==> src/rtl/quarter_sine_nco.sv <==
`default_nettype none
`timescale 1ns/1ps
// ============================================================================
// Module      : quarter_sine_nco
// Description : Phase-accumulator NCO producing an 11-bit unsigned full-wave
//               sine sample stream from a 256-entry quarter-sine BRAM. Each
//               sample tick captures the phase, mirrors the table address,
//               and folds the sign using the quadrant carried in a pipeline
//               that runs alongside the 1-cycle BRAM read.
// Revision    : 1.0 - initial release
// ============================================================================
module quarter_sine_nco #(
    parameter int SAMPLE_DIV = 1494,
    parameter int PHASE_W    = 24,
    parameter int TUNE_W     = 16
) (
    input  logic              CLK100MHZ,
    input  logic              CPU_RESETN,
    input  logic [TUNE_W-1:0] tune,
    input  logic              enable,
    output logic [7:0]        addra,
    input  logic [10:0]       douta,
    output logic [10:0]       sample,
    output logic              sample_valid
);

    localparam int               DIV_W    = (SAMPLE_DIV > 1) ? $clog2(SAMPLE_DIV) : 1;
    localparam logic [DIV_W-1:0] DIV_LAST = DIV_W'(SAMPLE_DIV - 1);
    localparam logic [10:0]      MIDSCALE = 11'd1024;

    // Sample-rate divider
    logic [DIV_W-1:0]   div_q, div_d;
    logic               tick;

    // Phase accumulator
    logic [PHASE_W-1:0] phase_q, phase_d;

    // Stage 1: address issued to BRAM, quadrant/mute travel with it
    logic [7:0]         addra_q, addra_d;
    logic [1:0]         quad1_q, quad1_d;
    logic               mute1_q, mute1_d;
    logic               vld1_q, vld1_d;

    // Stage 2: BRAM data arriving, quadrant/mute aligned with it
    logic [1:0]         quad2_q, quad2_d;
    logic               mute2_q, mute2_d;
    logic               vld2_q, vld2_d;

    // Output stage
    logic [10:0]        sample_q, sample_d;
    logic               sample_valid_q, sample_valid_d;

    // Decode of the live phase, used only at tick
    logic [1:0]         cur_quad;
    logic [7:0]         cur_idx;

    // Table entries never set bit 10; it is intentionally ignored
    logic               douta_msb_unused;

    assign tick             = (div_q == DIV_LAST);
    assign cur_quad         = phase_q[PHASE_W-1 -: 2];
    assign cur_idx          = phase_q[PHASE_W-3 -: 8];
    assign douta_msb_unused = douta[10];

    // State registers; asynchronous reset discards any in-flight sample
    always_ff @(posedge CLK100MHZ or negedge CPU_RESETN) begin
        if (!CPU_RESETN) begin
            div_q          <= '0;
            phase_q        <= '0;
            addra_q        <= '0;
            quad1_q        <= '0;
            mute1_q        <= 1'b0;
            vld1_q         <= 1'b0;
            quad2_q        <= '0;
            mute2_q        <= 1'b0;
            vld2_q         <= 1'b0;
            sample_q       <= MIDSCALE;
            sample_valid_q <= 1'b0;
        end else begin
            div_q          <= div_d;
            phase_q        <= phase_d;
            addra_q        <= addra_d;
            quad1_q        <= quad1_d;
            mute1_q        <= mute1_d;
            vld1_q         <= vld1_d;
            quad2_q        <= quad2_d;
            mute2_q        <= mute2_d;
            vld2_q         <= vld2_d;
            sample_q       <= sample_d;
            sample_valid_q <= sample_valid_d;
        end
    end

    // Next-state: divider, accumulator, address mirror and sign fold
    always_comb begin
        div_d          = tick ? '0 : div_q + DIV_W'(1);
        phase_d        = phase_q;
        addra_d        = addra_q;
        quad1_d        = quad1_q;
        mute1_d        = mute1_q;
        vld1_d         = tick;
        quad2_d        = quad1_q;
        mute2_d        = mute1_q;
        vld2_d         = vld1_q;
        sample_d       = sample_q;
        sample_valid_d = vld2_q;

        if (tick) begin
            mute1_d = ~enable;
            quad1_d = cur_quad;
            if (enable) begin
                // Odd quadrants read the table backwards: 255 - idx == ~idx
                addra_d = cur_quad[0] ? ~cur_idx : cur_idx;
                phase_d = phase_q + PHASE_W'(tune);
            end else begin
                phase_d = '0;
            end
        end

        if (vld2_q) begin
            if (mute2_q) begin
                sample_d = MIDSCALE;
            end else if (quad2_q[1]) begin
                // Negative half: 1023 - m is the bitwise complement of m
                sample_d = {1'b0, ~douta[9:0]};
            end else begin
                // Positive half: 1024 + m
                sample_d = {1'b1, douta[9:0]};
            end
        end
    end

    assign addra        = addra_q;
    assign sample       = sample_q;
    assign sample_valid = sample_valid_q;

endmodule
`default_nettype wire
==> config.mk <==
export PLATFORM = ihp-sg13g2
export DESIGN_NAME = quarter_sine_nco
export DESIGN_NICKNAME = d
export VERILOG_FILES = /design/src/rtl/quarter_sine_nco.sv
export SDC_FILE = /design/constraint.sdc
export NUM_CORES = 1
export LEC_CHECK = 0
export ABC_CLOCK_PERIOD_IN_PS = 1330
export BUFFER_PORTS_ARGS = -buffer_cell sg13g2_buf_2
export CAP_MARGIN = 10
export CORE_MARGIN = 20
export CORE_UTILIZATION = 40
export CTS_CLUSTER_DIAMETER = 60
export CTS_CLUSTER_SIZE = 8
export DETAILED_ROUTE_END_ITERATION = 6
export PLACE_DENSITY = 0.67
export SLEW_MARGIN = 10
export SYNTH_ARGS = -nofsm -noshare
export SYNTH_HDL_FRONTEND = slang
export SYNTH_SLANG_ARGS = --single-unit
==> constraint.sdc <==
create_clock -name CLK100MHZ -period 1.33 [get_ports CLK100MHZ]
set_input_delay 0.0665 -clock CLK100MHZ [delete_from_list [all_inputs] [get_ports CLK100MHZ]]
set_output_delay 0.0665 -clock CLK100MHZ [all_outputs]
set_load 0.02 [all_outputs]
==> ihp-sg13g2_excerpts/config.mk <==
# Some lines of ihp-sg13g2/config.mk
# A value set with ?= is a default, which the design's own settings replace.
export DONT_USE_CELLS += \
sg13g2_lgcp_1 \
sg13g2_sighold \
sg13g2_slgcp_1 \
sg13g2_dfrbp_2
export CORE_MARGIN ?= 17.5
export PLACE_DENSITY ?= 0.65
export MIN_ROUTING_LAYER    ?= Metal2
export MAX_ROUTING_LAYER    ?= Metal5
==> ihp-sg13g2_excerpts/tech.lef <==
# Some lines of ihp-sg13g2/lef/sg13g2_tech.lef
LAYER Metal1
  TYPE ROUTING ;
  DIRECTION HORIZONTAL ;
  PITCH 0.42 ;
  WIDTH 0.16 ;
END Metal1
LAYER Metal2
  TYPE ROUTING ;
  DIRECTION VERTICAL ;
  PITCH 0.48 ;
  WIDTH 0.20 ;
END Metal2
LAYER Metal3
  TYPE ROUTING ;
  DIRECTION HORIZONTAL ;
  PITCH 0.42 ;
  WIDTH 0.20 ;
END Metal3
LAYER Metal4
  TYPE ROUTING ;
  DIRECTION VERTICAL ;
  PITCH 0.48 ;
  WIDTH 0.20 ;
END Metal4
LAYER Metal5
  TYPE ROUTING ;
  DIRECTION HORIZONTAL ;
  PITCH 0.42 ;
  WIDTH 0.20 ;
END Metal5
# Some lines of ihp-sg13g2/lef/sg13g2_stdcell.lef
SITE CoreSite
  CLASS CORE ;
  SIZE 0.48 BY 3.78 ;
END CoreSite
==> ihp-sg13g2_excerpts/setRC.tcl <==
# Some lines of ihp-sg13g2/setRC.tcl
# Resistance in kohm and capacitance in pF, per um of wire. Final timing uses extracted values instead.
set_layer_rc -layer Metal2 -resistance 2.53519E-03 -capacitance 1.69121E-04
set_layer_rc -layer Metal3 -resistance 1.54329E-03 -capacitance 1.82832E-04
set_layer_rc -layer Metal4 -resistance 6.31424E-04 -capacitance 1.66454E-04
set_layer_rc -layer Metal5 -resistance 6.84051E-04 -capacitance 8.57431E-05
set_wire_rc -signal -resistance 2.07259E-03 -capacitance 1.73072E-04
set_wire_rc -clock -resistance 2.48603E-03 -capacitance 1.44812E-04
==> ihp-sg13g2_excerpts/cells.lib <==
/* Parts of the Liberty data used for synthesis and timing (excerpt, values as in the source). It
   holds, for a selection of cell families, the type with the most total area after synthesis of run
   1. Some cells of the worst setup path after layout of run 1 are included. Delay tables are given
   for some arcs of that path, cut to the rows and columns near its slews and loads. Of an arc's
   conditions, only those that set its delay on the path are kept. Further tables are examples, with
   their first few index points only. Everything else is left out. */
/* ihp-sg13g2/lib/sg13g2_stdcell_typ_1p20V_25C.lib */
library (sg13g2_stdcell_typ_1p20V_25C) {
  delay_model : table_lookup;
  capacitive_load_unit (1,pf);
  leakage_power_unit : "1pW";
  time_unit : "1ns";
  voltage_unit : "1V";
  input_threshold_pct_fall : 50;
  input_threshold_pct_rise : 50;
  nom_temperature : 25;
  nom_voltage : 1.2;
  output_threshold_pct_fall : 50;
  output_threshold_pct_rise : 50;
  slew_lower_threshold_pct_fall : 20;
  slew_lower_threshold_pct_rise : 20;
  slew_upper_threshold_pct_fall : 80;
  slew_upper_threshold_pct_rise : 80;
  operating_conditions (sg13g2_stdcell_typ_1p20V_25C) {
    process : 1;
    temperature : 25;
    voltage : 1.2;
  }
  power_lut_template (POWER_7x7ds1) {
    variable_1 : input_transition_time;
    variable_2 : total_output_net_capacitance;
  }
  lu_table_template (TIMING_DELAY_7x7ds1) {
    variable_1 : input_net_transition;
    variable_2 : total_output_net_capacitance;
  }
  power_lut_template (passive_POWER_7x1ds1) {
    variable_1 : input_transition_time;
  }
  cell (sg13g2_dfrbpq_1) {
    area : 48.9888;
    cell_leakage_power : 510.516;
    pin (Q) {
      direction : "output";
      function : "IQ";
      max_capacitance : 0.3;
      timing () {
        related_pin : "CLK";
        timing_sense : non_unate;
        timing_type : rising_edge;
        cell_fall (TIMING_DELAY_7x7ds1) {
          index_1 ("0.0186, 0.0966");
          index_2 ("0.001, 0.0234");
          values ( \
            "0.154285, 0.209118", \
            "0.191894, 0.246853" \
          );
        }
      }
    }
    pin (CLK) {
      direction : "input";
      capacitance : 0.00276968;
      internal_power () {
        rise_power (passive_POWER_7x1ds1) {
          index_1 ("0.0186, 0.0966");
          values ( \
            "0.0110468, 0.0106605" \
          );
        }
      }
    }
    pin (D) {
      direction : "input";
      capacitance : 0.00141962;
    }
    pin (RESET_B) {
      direction : "input";
      capacitance : 0.00508666;
    }
    ff (IQ,IQN) {
      clear : "RESET_B'";
      clocked_on : "CLK";
      next_state : "D";
    }
  }
  cell (sg13g2_mux2_1) {
    area : 18.144;
    cell_leakage_power : 246.339;
    pin (X) {
      direction : "output";
      function : "(!S*A0)+(S*A1)";
      max_capacitance : 0.3;
      timing () {
        related_pin : "S";
        timing_sense : negative_unate;
        timing_type : combinational;
        when : "(A0 * !A1)";
        cell_rise (TIMING_DELAY_7x7ds1) {
          index_1 ("0.0186, 0.0966, 0.174");
          index_2 ("0.001, 0.0234");
          values ( \
            "0.115562, 0.184804", \
            "0.148863, 0.218209", \
            "0.169573, 0.238893" \
          );
        }
      }
    }
    pin (A0) {
      direction : "input";
      capacitance : 0.00278055;
    }
    pin (A1) {
      direction : "input";
      capacitance : 0.00288461;
    }
    pin (S) {
      direction : "input";
      capacitance : 0.00505031;
    }
  }
  cell (sg13g2_nand2_1) {
    area : 7.2576;
    cell_leakage_power : 81.2456;
    pin (Y) {
      direction : "output";
      function : "!(A*B)";
      max_capacitance : 0.3;
    }
    pin (A) {
      direction : "input";
      capacitance : 0.00288593;
    }
    pin (B) {
      direction : "input";
      capacitance : 0.00297812;
    }
  }
  cell (sg13g2_nand3_1) {
    area : 9.072;
    pin (Y) {
      direction : "output";
      function : "!(A*B*C)";
      max_capacitance : 0.3;
      timing () {
        related_pin : "A";
        timing_sense : negative_unate;
        timing_type : combinational;
        cell_fall (TIMING_DELAY_7x7ds1) {
          index_1 ("0.0186, 0.0966");
          index_2 ("0.001, 0.0234");
          values ( \
            "0.0439296, 0.180243", \
            "0.0694206, 0.217081" \
          );
        }
      }
    }
    pin (A) {
      direction : "input";
      capacitance : 0.00287977;
    }
    pin (B) {
      direction : "input";
      capacitance : 0.00300949;
    }
    pin (C) {
      direction : "input";
      capacitance : 0.00297917;
    }
  }
  cell (sg13g2_nor2_1) {
    area : 7.2576;
    pin (Y) {
      direction : "output";
      function : "!(A+B)";
      max_capacitance : 0.3;
      timing () {
        related_pin : "B";
        timing_sense : negative_unate;
        timing_type : combinational;
        cell_fall (TIMING_DELAY_7x7ds1) {
          index_1 ("0.174, 0.3294, 0.6408");
          index_2 ("0.001, 0.0234");
          values ( \
            "0.0545436, 0.154157", \
            "0.0688692, 0.205559", \
            "0.0873237, 0.280785" \
          );
        }
      }
    }
    pin (A) {
      direction : "input";
      capacitance : 0.00304068;
    }
    pin (B) {
      direction : "input";
      capacitance : 0.00291906;
    }
  }
  cell (sg13g2_o21ai_1) {
    area : 9.072;
    cell_leakage_power : 126.64;
    pin (Y) {
      direction : "output";
      function : "!((A1+A2)*B1)";
      max_capacitance : 0.3;
      timing () {
        related_pin : "A1";
        timing_sense : negative_unate;
        timing_type : combinational;
        cell_fall (TIMING_DELAY_7x7ds1) {
          index_1 ("0.0966, 0.174");
          index_2 ("0.001, 0.0234");
          values ( \
            "0.0732122, 0.176555", \
            "0.089886, 0.206298" \
          );
        }
      }
    }
    pin (A1) {
      direction : "input";
      capacitance : 0.00337155;
    }
    pin (A2) {
      direction : "input";
      capacitance : 0.0033406;
    }
    pin (B1) {
      direction : "input";
      capacitance : 0.00320963;
    }
  }
  cell (sg13g2_xnor2_1) {
    area : 14.5152;
    cell_leakage_power : 194.767;
    pin (Y) {
      direction : "output";
      function : "!(A^B)";
      max_capacitance : 0.3;
      internal_power () {
        related_pin : "B";
        rise_power (POWER_7x7ds1) {
          index_1 ("0.0186, 0.0966, 0.174");
          index_2 ("0.001, 0.0234, 0.039");
          values ( \
            "0.00795466, 0.0079216, 0.00774113", \
            "0.00761747, 0.00777512, 0.00773681", \
            "0.00762305, 0.00778906, 0.00773407" \
          );
        }
      }
    }
    pin (A) {
      direction : "input";
      capacitance : 0.00562179;
    }
    pin (B) {
      direction : "input";
      capacitance : 0.00508831;
    }
  }
}
==> Use of the excerpt's cells after synthesis of run 1 <==
{ "synth_cell_usage": {"columns": ["cell", "n", "total_area_um2"], "rows": [
  ["dfrbpq_1", 61, 2988.3],
  ["xnor2_1", 32, 464.5],
  ["o21ai_1", 50, 453.6],
  ["nand2_1", 53, 384.7],
  ["mux2_1", 16, 290.3],
  ["nand3_1", 24, 217.7],
  ["nor2_1", 23, 166.9],
  ["other types (27)", 191, 1890.3],
  ["all cells", 450, 6856.3]
]} }

==> Cell delays on the worst setup path of the routed design of run 1 <==
Loads are pin plus wire capacitance. Wire resistance can move a delay away from a plain table lookup.
{ "layout_launch": {"path_type": "flip-flop to flip-flop", "launch_clock_arrival_ns": 0.3260} }
{ "layout_arcs": {"columns": ["cell", "arc", "edge_in_out", "input_wire_delay_ns", "input_slew_ns", "fanout", "load_cap_pF", "arc_delay_ns"], "rows": [
  ["dfrbpq_1", "CLK->Q", "rise->fall", 0.0000, 0.0345, 4, 0.0190, 0.2059],
  ["nor2_1", "B->Y", "fall->rise", 0.0003, 0.0662, 3, 0.0142, 0.1317],
  ["o21ai_1", "A1->Y", "rise->fall", 0.0000, 0.1380, 1, 0.0042, 0.0980],
  ["o21ai_1", "B1->Y", "fall->rise", 0.0000, 0.0563, 2, 0.0091, 0.0692],
  ["nand4_1", "C->Y", "rise->fall", 0.0001, 0.1252, 1, 0.0043, 0.1390],
  ["buf_2", "A->X", "fall->fall", 0.0000, 0.1029, 6, 0.0277, 0.1358],
  ["a221oi_1", "A2->Y", "fall->rise", 0.0003, 0.0558, 2, 0.0122, 0.2327],
  ["nor2_1", "B->Y", "rise->fall", 0.0002, 0.2118, 1, 0.0061, 0.0828],
  ["mux2_1", "S->X", "fall->rise", 0.0000, 0.0579, 1, 0.0044, 0.1427],
  ["nand3_1", "A->Y", "rise->fall", 0.0000, 0.0370, 1, 0.0030, 0.0622]
]} }
{ "layout_path_end": {"arrival_ns": 1.6271, "t_required_ns": 1.5332, "path_slack_ns": -0.0939} }

==> metrics.yaml, run 1 <==
cts:
  path_clk_slew_ns: 0.03
  cts_tree: "done"
  cts_buffers: 17
  clk_latency_ns: 0.33
  ctsHtreeMaxLevel: 4
  cts_root_buf: "buf_4"
  clock_sinks: 61
  cts_buffer_depth: 2
critical_path:
  critical-path-top-delay-family: "simple AND/OR/NAND/NOR gates"
  critical_path_arrival_ns: 1.63
  max_stage_delay_ns: 0.23
  r2r_cells: 9
  start_kind: "flip-flop"
  required_ns: 1.53
  endpoint_kind: "flip-flop"
  crit_fanout: 6
  cp.depth: 9
  crit_chain: "nor2_1 > o21ai_1 > o21ai_1 > nand4_1 > buf_2 > a221oi_1 > nor2_1 > mux2_1 > nand3_1"
  path_class: "flip-flop to flip-flop"
  cp.buffers_inverters: 1
  slowest_stage: "a221oi_1"
synthesis:
  post-synth-top-area-cell: "dfrbpq_1"
  synth_top_cell_area_share_pct: 43.6
  synth-seq-cells: 61
  syn_nets: 480
  netlist_area_mm2: 0.00686
  yosysWarnings: 1
  synth_cell_type_count: 34
  synthCells: 450
  ys_seq_area_share_pct: 43.6
  yosysMostFrequentCell: "dfrbpq_1"
  synth.area.top_cells: "dfrbpq_1 44%, xnor2_1 6.8%, o21ai_1 6.6%"
  syn_area_per_cell_um2: 15.2
  synth_common_cells: "61 x dfrbpq_1, 53 x nand2_1, 50 x o21ai_1"
  synth_flop_cell: "dfrbpq_1"
floorplan:
  core_mm2: 0.0163
  initial_core_util_pct: 42.1
  die_h_um: 171
  rows: 33
  ioPinCount: 50
  nWellTaps: 0
  fp.dieArea_mm2: 0.0292
  die_w_um: 171
cells_and_area:
  drive_gt1_share_pct: 18.2
  area_growth_pct: 24.4
  diodes: 0
  fin_area_mm2: 0.00853
  final_net_count: 620
sta:
  skew_ns: 0.00475
  slew_headroom_pct: 87.7
  finalWorstSetupSlack_ns: -0.0939
  worstMarginPinSlew_ns: 0.309
  period_share_pct: 107
  final_period_minus_worst_setup_slack_ns: 1.42
  fin_setup_tns_ns: -0.504
  hold_viol: 0
  drv_slew: 0
  setup_violations: 14
  clock.fmax_ghz: 0.702
  rsz0062_at_grt: "true"
  drv_fanout: 1
detailed_routing:
  drt-initial-drc-count: 160
  vias: 3460
  vias_per_cell: 5.74
  first_pass_iters: 4
  final_antenna_net_count: 0
  detail_route.wl_per_cell_um: 21.3
  drt_wl_total_mm: 12.9
  drc: 0
grt:
  grt_max_degree: 17
  grt_usage_pct: 6.09
  grt_pass1_vias: 3500
  overflow: 0
  grt_pass1_wl_mm: 20.7
  grt_antenna_before_repair: 0
placed_design:
  port_buffers: 48
  place_ws_ns: -0.0833
  gp_congestion: 0.488
  dpl_cell_area_mm2: 0.00764
  hpwl_mm: 9.68
hold_path:
  hold_path_class: "input port to flip-flop"
  hold_depth: 3
pwr:
  p_per_area_mw_per_mm2: 490
  total_leakage_power_uw: 0.536
  peakVddDrop_uv: 20500
outcome:
  violations: "max-fanout violations, negative setup slack"
  status: "complete, but fails checks"
flow_run:
  maxCapViolCount: 0
power by group:
part	total [uW]	internal (uW)	switching, uW
combinational	266	130	136
sequential	2340	2340	0.000833
clock	1580	1010	564
cells by family after synthesis:
family          Yosys count  share of synthesized area (%)
compound gates           88                           12.9
buf+inv                  71                           8.20
simple gates            176                           23.1
flops                    61                           43.6
xor+xnor                 38                           8.04
mux                      16                           4.23
what timing repair did:
item,4_1_cts,5_1_grt
pin swaps,29,26
resized for setup,8,17
setup endpoints to repair,18,35
hold endpoints to repair,15,0
hold buffers,12,0
setup buffers,9,4
metrics by stage:
step | std cells | hold slack (ns) | total power [uW] | util, %
2_1_floorplan | 450 | 0.164 | 2490 | -
3_3_place_gp | 549 | 0.185 | 2590 | 46.9
3_5_place_dp | 549 | 0.186 | 2590 | 46.9
4_1_cts | 601 | 0.000686 | 4220 | 51.8
5_1_grt | 603 | 0.0372 | 4330 | 52.4
6_report | 603 | 0.0326 | 4180 | 52.4
layout by cell type (no fill, tap or decap), drive strengths merged:
cell type	synthesis	final
nand3	24	24
nand3b	5	5
xnor2	32	32
and3	2	2
a221oi	3	3
dfrbpq	61	61
nor3	9	9
and2	8	8
a21oi	15	15
dlygate4sd3	0	12
or3	5	5
nand4	15	15
mux2	16	16
a21o	11	11
inv	32	35
or2	7	7
buf	39	177
nor2b	1	1
nor4	6	6
xor2	6	6
nand2b	15	15
or4	1	1
o21ai	50	50
nand2	54	54
nor2	23	23
a22oi	9	9
and4	1	1
layer usage:
| layer | track usage (%) | part of all wire [%] | wire [um] |
|---|---|---|---|
| Metal2 | 15.5 | 54 | 6910 |
| Metal4 | 0 | 2.0 | 259 |
| Metal5 | 0 | 0 | 0 |
| Metal3 | 9.56 | 44 | 5700 |
tightest hold or removal path: cells and delay by family:
family	cells	cell delay, ns
AND/OR/NAND/NOR	2	0.15
buffers and inverters	1	0.10
worst paths after layout:
path | from | slack (ns) | to
worst min-delay path | tune[11] | 0.03 | phase_q[11]
worst min register to register | vld1_q | 0.20 | sample_valid_d
max in group asynchronous | CPU_RESETN | 0.52 | phase_q[0]
worst max register to register | phase_q[10] | -0.09 | phase_q[16]
worst max-delay path | phase_q[10] | -0.09 | phase_q[16]
min in group asynchronous | CPU_RESETN | 0.35 | addra[6]
registers in the layout (all words and copies together), names as in the netlist:
name	count
addra	8
div_q	11
mute1_q	1
mute2_q	1
phase_q	24
quad1_q	1
quad2_q	1
sample	11
sample_valid	1
sample_valid_d	1
vld1_q	1
final cells by class:
cell class                 instances  area [um2]
multi-input combinational        318        3410
sequential                        61        3000
clock buffer                      29         479
fill                             920        7750
inverter                          32         178
clock inverter                     3        16.3
timing repair buffer             160        1450
No activity file was read; power rests on OpenSTA's default activity.
==> run 2: changes to the inputs <==
--- a/config.mk
+++ b/config.mk
@@ -6,14 +6,15 @@
 export NUM_CORES = 1
 export LEC_CHECK = 0
 export ABC_CLOCK_PERIOD_IN_PS = 1330
-export BUFFER_PORTS_ARGS = -buffer_cell sg13g2_buf_2
 export CAP_MARGIN = 10
 export CORE_MARGIN = 20
 export CORE_UTILIZATION = 40
 export CTS_CLUSTER_DIAMETER = 60
 export CTS_CLUSTER_SIZE = 8
 export DETAILED_ROUTE_END_ITERATION = 6
-export PLACE_DENSITY = 0.67
+export DONT_BUFFER_PORTS = 1
+export PLACE_DENSITY = 0.64
+export SETUP_SLACK_MARGIN = 0.1
 export SLEW_MARGIN = 10
 export SYNTH_ARGS = -nofsm -noshare
 export SYNTH_HDL_FRONTEND = slang
==> run 2 against run 1 <==
  * The run still ends with max-fanout violations, negative setup slack unresolved
  * Sequential share of layout area grew 0.79 points
  * Cell count shrank 8.0%
  * Wire length shrank 1.5%
  * Die area is the same
  * First-iteration DRC count grew 0.63%
  * Non-clock buffer count shrank 48
  * Largest power group unchanged
==> metrics.yaml, run 2 (same netlist as run 1, synthesis figures left out) <==
cells_and_area:
  mostFrequentLayoutCell: "buf_1"
  drive_gt1_share_pct: 13.2
  largest_reg_flops: 24
  final_net_count: 572
  final_cells: 555
  largest-register: "phase_q"
  area_growth_pct: 21.8
  diodes: 0
  final_cell_mix: "79 x buf_1, 51 x dfrbpq_1, 50 x o21ai_1"
  fin_area_mm2: 0.00835
floorplan:
  nWellTaps: 0
  die_h_um: 171
  core_mm2: 0.0163
  initial_core_util_pct: 42.1
  fp.dieArea_mm2: 0.0292
  ioPinCount: 50
  rows: 33
  die_w_um: 171
critical_path:
  max_stage_delay_ns: 0.21
  cp.buffers_inverters: 1
  r2r_cells: 9
  crit_chain: "nand2_1 > a221oi_1 > nand4_1 > nand2_2 > a21oi_2 > buf_8 > nor4_2 > mux2_1 > o21ai_1"
  path_class: "flip-flop to flip-flop"
  required_ns: 1.52
  cp.depth: 9
  endpoint_kind: "flip-flop"
  slowest_stage: "a221oi_1"
  critical_path_arrival_ns: 1.65
  crit_fanout: 7
  critical-path-top-delay-family: "simple AND/OR/NAND/NOR gates"
  start_kind: "flip-flop"
  r2r_slack_ns: -0.13
cts:
  cts_tree: "done"
  cts_buffers: 17
  clk_latency_ns: 0.33
  cts_root_buf: "buf_4"
  clock_sinks: 61
  ctsHtreeMaxLevel: 4
  path_clk_slew_ns: 0.04
  cts_buffer_depth: 2
placed_design:
  place_ws_ns: -0.155
  hpwl_mm: 8.45
  dpl_cell_area_mm2: 0.00702
  gp_congestion: 0.487
  placedCellCount: 476
  port_buffers: 0
grt:
  grt_usage_pct: 5.86
  grt_antenna_before_repair: 0
  grt_pass1_vias: 3287
  grt_pass1_wl_mm: 19.8
  grt_max_degree: 62
  overflow: 0
pwr:
  total_leakage_power_uw: 0.554
  p_per_area_mw_per_mm2: 499
  peakVddDrop_uv: 3940
detailed_routing:
  wl_metal2_mm: 7.00
  wl_metal3_mm: 5.46
  detail_route.wl_per_cell_um: 22.8
  drc: 0
  dr_wl_metal4_um: 209
  vias_per_cell: 6.04
  first_pass_iters: 4
  final_antenna_net_count: 0
  drt_wl_total_mm: 12.7
  vias: 3351
  drt-initial-drc-count: 161
sta:
  worstMarginPinSlew_ns: 0.530
  whs_ns: 0.0134
  clock.fmax_ghz: 0.685
  finalWorstSetupSlack_ns: -0.130
  slew_headroom_pct: 78.8
  drv_fanout: 3
  hold_viol: 0
  period_share_pct: 110
  skew_ns: 0.00804
  drv_slew: 0
  setup_violations: 17
  rsz0062_at_grt: "true"
  final_period_minus_worst_setup_slack_ns: 1.46
flow_run:
  maxCapViolCount: 0
hold_path:
  hold_depth: 3
  hold_path_class: "input port to flip-flop"
outcome:
  violations: "max-fanout violations, negative setup slack"
  status: "complete, but fails checks"
## run 2: cell types whose count changed in the layout (fill, tap and decap cells not counted), moves of 3 or more
cell | before | now
buf_2 | 55 | 9
buf_1 | 98 | 79
dlygate4sd3_1 | 12 | 26
buf_8 | 19 | 22
nand2_1 | 51 | 48
nand2_2 | 3 | 6
## run 2: final timing paths
path                             from             end
setup reg to reg           phase_q[8]     phase_q[23]
min in group asynchronous  CPU_RESETN     phase_q[14]
hold / removal                 enable     phase_q[11]
hold reg to reg                vld1_q  sample_valid_d
max in group asynchronous  CPU_RESETN  sample_valid_d
setup / recovery           phase_q[8]     phase_q[23]
## run 2: worst min-delay path, cell delays in order
cell and delay (ns):
nand4_1 0.03, a21o_1 0.10, nand4_1 0.09
## run 2: repair_timing
item / 4_1_cts / 5_1_grt
endpoints found under the hold margin: 98 / 88
pin swaps: 38 / 23
hold buffers: 20 / 7
setup buffers: 10 / 10
setup endpoints to repair: 38 / 37
gates resized for setup: 28 / 15
## run 2: power by group
part           internal, uW  switching (uW)  total (uW)
registers              2340         0.00102        2340
clock network          1010             568        1580
logic                   131             115         246
total                  3480             683        4160
## run 2: through the flow
stage	util (%)	setup TNS, ns	power, uW
finish	51.3	-1.32	4160
global route	51.3	-3.43	4300
CTS	49.4	-0.733	4140
detailed placement	43.1	-1.30	2500
global placement	43.1	-0.731	2490
floorplan	-	-0.215	2490
## run 2: layer usage
layer	GRT usage, %	share of wire, %
Metal3	8.93	43
Metal5	0	0
Metal4	0	1.6
Metal2	15.3	55
## run 2: area by class of cell
cell class,count,area (um2)
Multi-Input combinational cell,318,3420
Sequential cell,61,3010
Clock buffer,29,479
Inverter,32,180
Timing Repair Buffer,112,1250
Clock inverter,3,16.3
Fill cell,916,7930
==> run 3: changes to the inputs <==
--- a/config.mk
+++ b/config.mk
@@ -13,6 +13,7 @@
 export CTS_CLUSTER_SIZE = 8
 export DETAILED_ROUTE_END_ITERATION = 6
 export DONT_BUFFER_PORTS = 1
+export HOLD_SLACK_MARGIN = 0.15
 export PLACE_DENSITY = 0.64
 export SETUP_SLACK_MARGIN = 0.1
 export SLEW_MARGIN = 10
==> run 3 against run 2 <==
  * The flow still finishes with violations (max-fanout violations, negative setup slack)
  * Clock-buffer cell count unchanged
  * Global-route usage about the same
  * Total power increased by 0.48%
  * Hold slack improved by 0.15 ns
  * Non-clock buffer count increased by 6
  * Critical endpoint is now phase_q[20]
  * Largest cell class unchanged
  * Highest routed layer is now Metal5
==> metrics.yaml, run 3 (same netlist as run 1, synthesis figures left out) <==
placed_design:
  port_buffers: 0
  place_ws_ns: -0.155
  gp_congestion: 0.487
  hpwl_mm: 8.45
pwr:
  p_per_area_mw_per_mm2: 495
  peakVddDrop_uv: 4680
  total_leakage_power_uw: 0.550
critical_path:
  path_class: "flip-flop to flip-flop"
  crit_fanout: 8
  critical-path-top-delay-family: "simple AND/OR/NAND/NOR gates"
  cp.buffers_inverters: 1
  start_kind: "flip-flop"
  critical_path_arrival_ns: 1.63
  endpoint_kind: "flip-flop"
  slowest_stage: "a221oi_1"
  required_ns: 1.53
  max_stage_delay_ns: 0.22
  crit_chain: "nand2_1 > a221oi_1 > nand4_1 > nand2_2 > a21oi_2 > buf_8 > nor4_2 > mux2_1 > o21ai_1"
outcome:
  violations: "max-fanout violations, negative setup slack"
  status: "complete, but fails checks"
sta:
  finalWorstSetupSlack_ns: -0.106
  worstMarginPinSlew_ns: 0.555
  rsz0062_at_grt: "true"
  skew_ns: 0.00734
  drv_fanout: 3
  hold_viol: 0
  fin_setup_tns_ns: -1.08
  final_period_minus_worst_setup_slack_ns: 1.44
  clock.fmax_ghz: 0.696
  period_share_pct: 108
  setup_violations: 17
  slew_headroom_pct: 77.9
  drv_slew: 0
cts:
  cts_tree: "done"
  cts_buffer_depth: 2
  path_clk_slew_ns: 0.03
  cts_root_buf: "buf_4"
  clk_latency_ns: 0.33
  ctsHtreeMaxLevel: 4
  clock_sinks: 61
  cts_buffers: 17
detailed_routing:
  final_antenna_net_count: 0
  drc: 0
  wl_metal2_mm: 7.03
  dr_wl_metal4_um: 306
  first_pass_iters: 4
  drt_wl_total_mm: 12.7
  top_layer: "Metal5"
  vias: 3338
  drt-initial-drc-count: 158
  detail_route.wl_per_cell_um: 22.7
  vias_per_cell: 5.95
  wl_metal3_mm: 5.40
floorplan:
  ioPinCount: 50
  rows: 33
  die_w_um: 171
  die_h_um: 171
  initial_core_util_pct: 42.1
  nWellTaps: 0
  fp.dieArea_mm2: 0.0292
  core_mm2: 0.0163
grt:
  grt_usage_pct: 5.91
  grt_antenna_before_repair: 0
  grt_pass1_vias: 3312
  grt_max_degree: 62
  overflow: 0
  grt_pass1_wl_mm: 20.0
cells_and_area:
  drive_gt1_share_pct: 12.3
  mostFrequentLayoutCell: "buf_1"
  final_cell_mix: "76 x buf_1, 51 x dfrbpq_1, 50 x o21ai_1"
  fill_cells: 910
  largest-register: "phase_q"
  final_net_count: 578
  area_growth_pct: 23.4
  diodes: 0
  largest_reg_flops: 24
flow_run:
  maxCapViolCount: 0
hold_path:
  hold_path_class: "input port to flip-flop"
run 3: routing by layer:
metal / global-route usage, % / vias to the layer above
Metal1: - / 1777
Metal2: 15.4 / 1497
Metal3: 9.00 / 62
Metal5: 0 / -
Metal4: 0 / 2
run 3: final timing paths:
kind                            start        endpoint  slack [ns]  depth (start not counted)
min reg2reg                    vld1_q  sample_valid_d        0.20                          0
min in group asynchronous  CPU_RESETN     phase_q[14]        0.43                          2
max reg2reg                phase_q[8]     phase_q[20]       -0.11                          9
min                          tune[14]     phase_q[15]        0.16                          5
max                        phase_q[8]     phase_q[20]       -0.11                          9
max in group asynchronous  CPU_RESETN  sample_valid_d        0.85                          2
run 3: final cells by class:
class / instances / area [um2] / share of cell area, %
inverters: 32 / 180 / 2.12
clock buffers: 29 / 479 / 5.66
multi-input cells: 318 / 3400 / 40.2
repair buffers: 118 / 1380 / 16.3
flip-flops and latches: 61 / 3010 / 35.5
clock inverters: 3 / 16.3 / 0.193
run 3: report_power, final:
part / switching, uW / internal [uW] / total [uW]
logic: 122 / 146 / 268
registers: 0.00105 / 2340 / 2340
clock network: 566 / 1010 / 1580
run 3: stage by stage:
stage	util, %	std cells	area [um2]	hold slack [ns]	total power (uW)
after floorplan	-	450	6880	0.164	2490
after global placement	43.1	476	7020	0.169	2490
after detailed placement	43.1	476	7020	0.173	2500
after CTS	49.9	543	8120	-0.170	4150
after global routing	52.0	561	8460	0.165	4330
final	52.0	561	8460	0.164	4190
run 3: tightest hold or removal path, stage by stage:
cell and delay [ns]:
nand2_1 0.04, a21oi_1 0.13, nor4_2 0.07, mux2_1 0.10, o21ai_1 0.04
run 3: repair_timing:
item                                    in CTS  in global routing
setup buffers                               10                  5
endpoints found under the hold margin      104                 88
pin swaps                                   38                 23
gates cloned                                 0                  0
gates resized for setup                     28                 11
endpoints found under the setup margin      38                 37
hold buffers                                25                 13
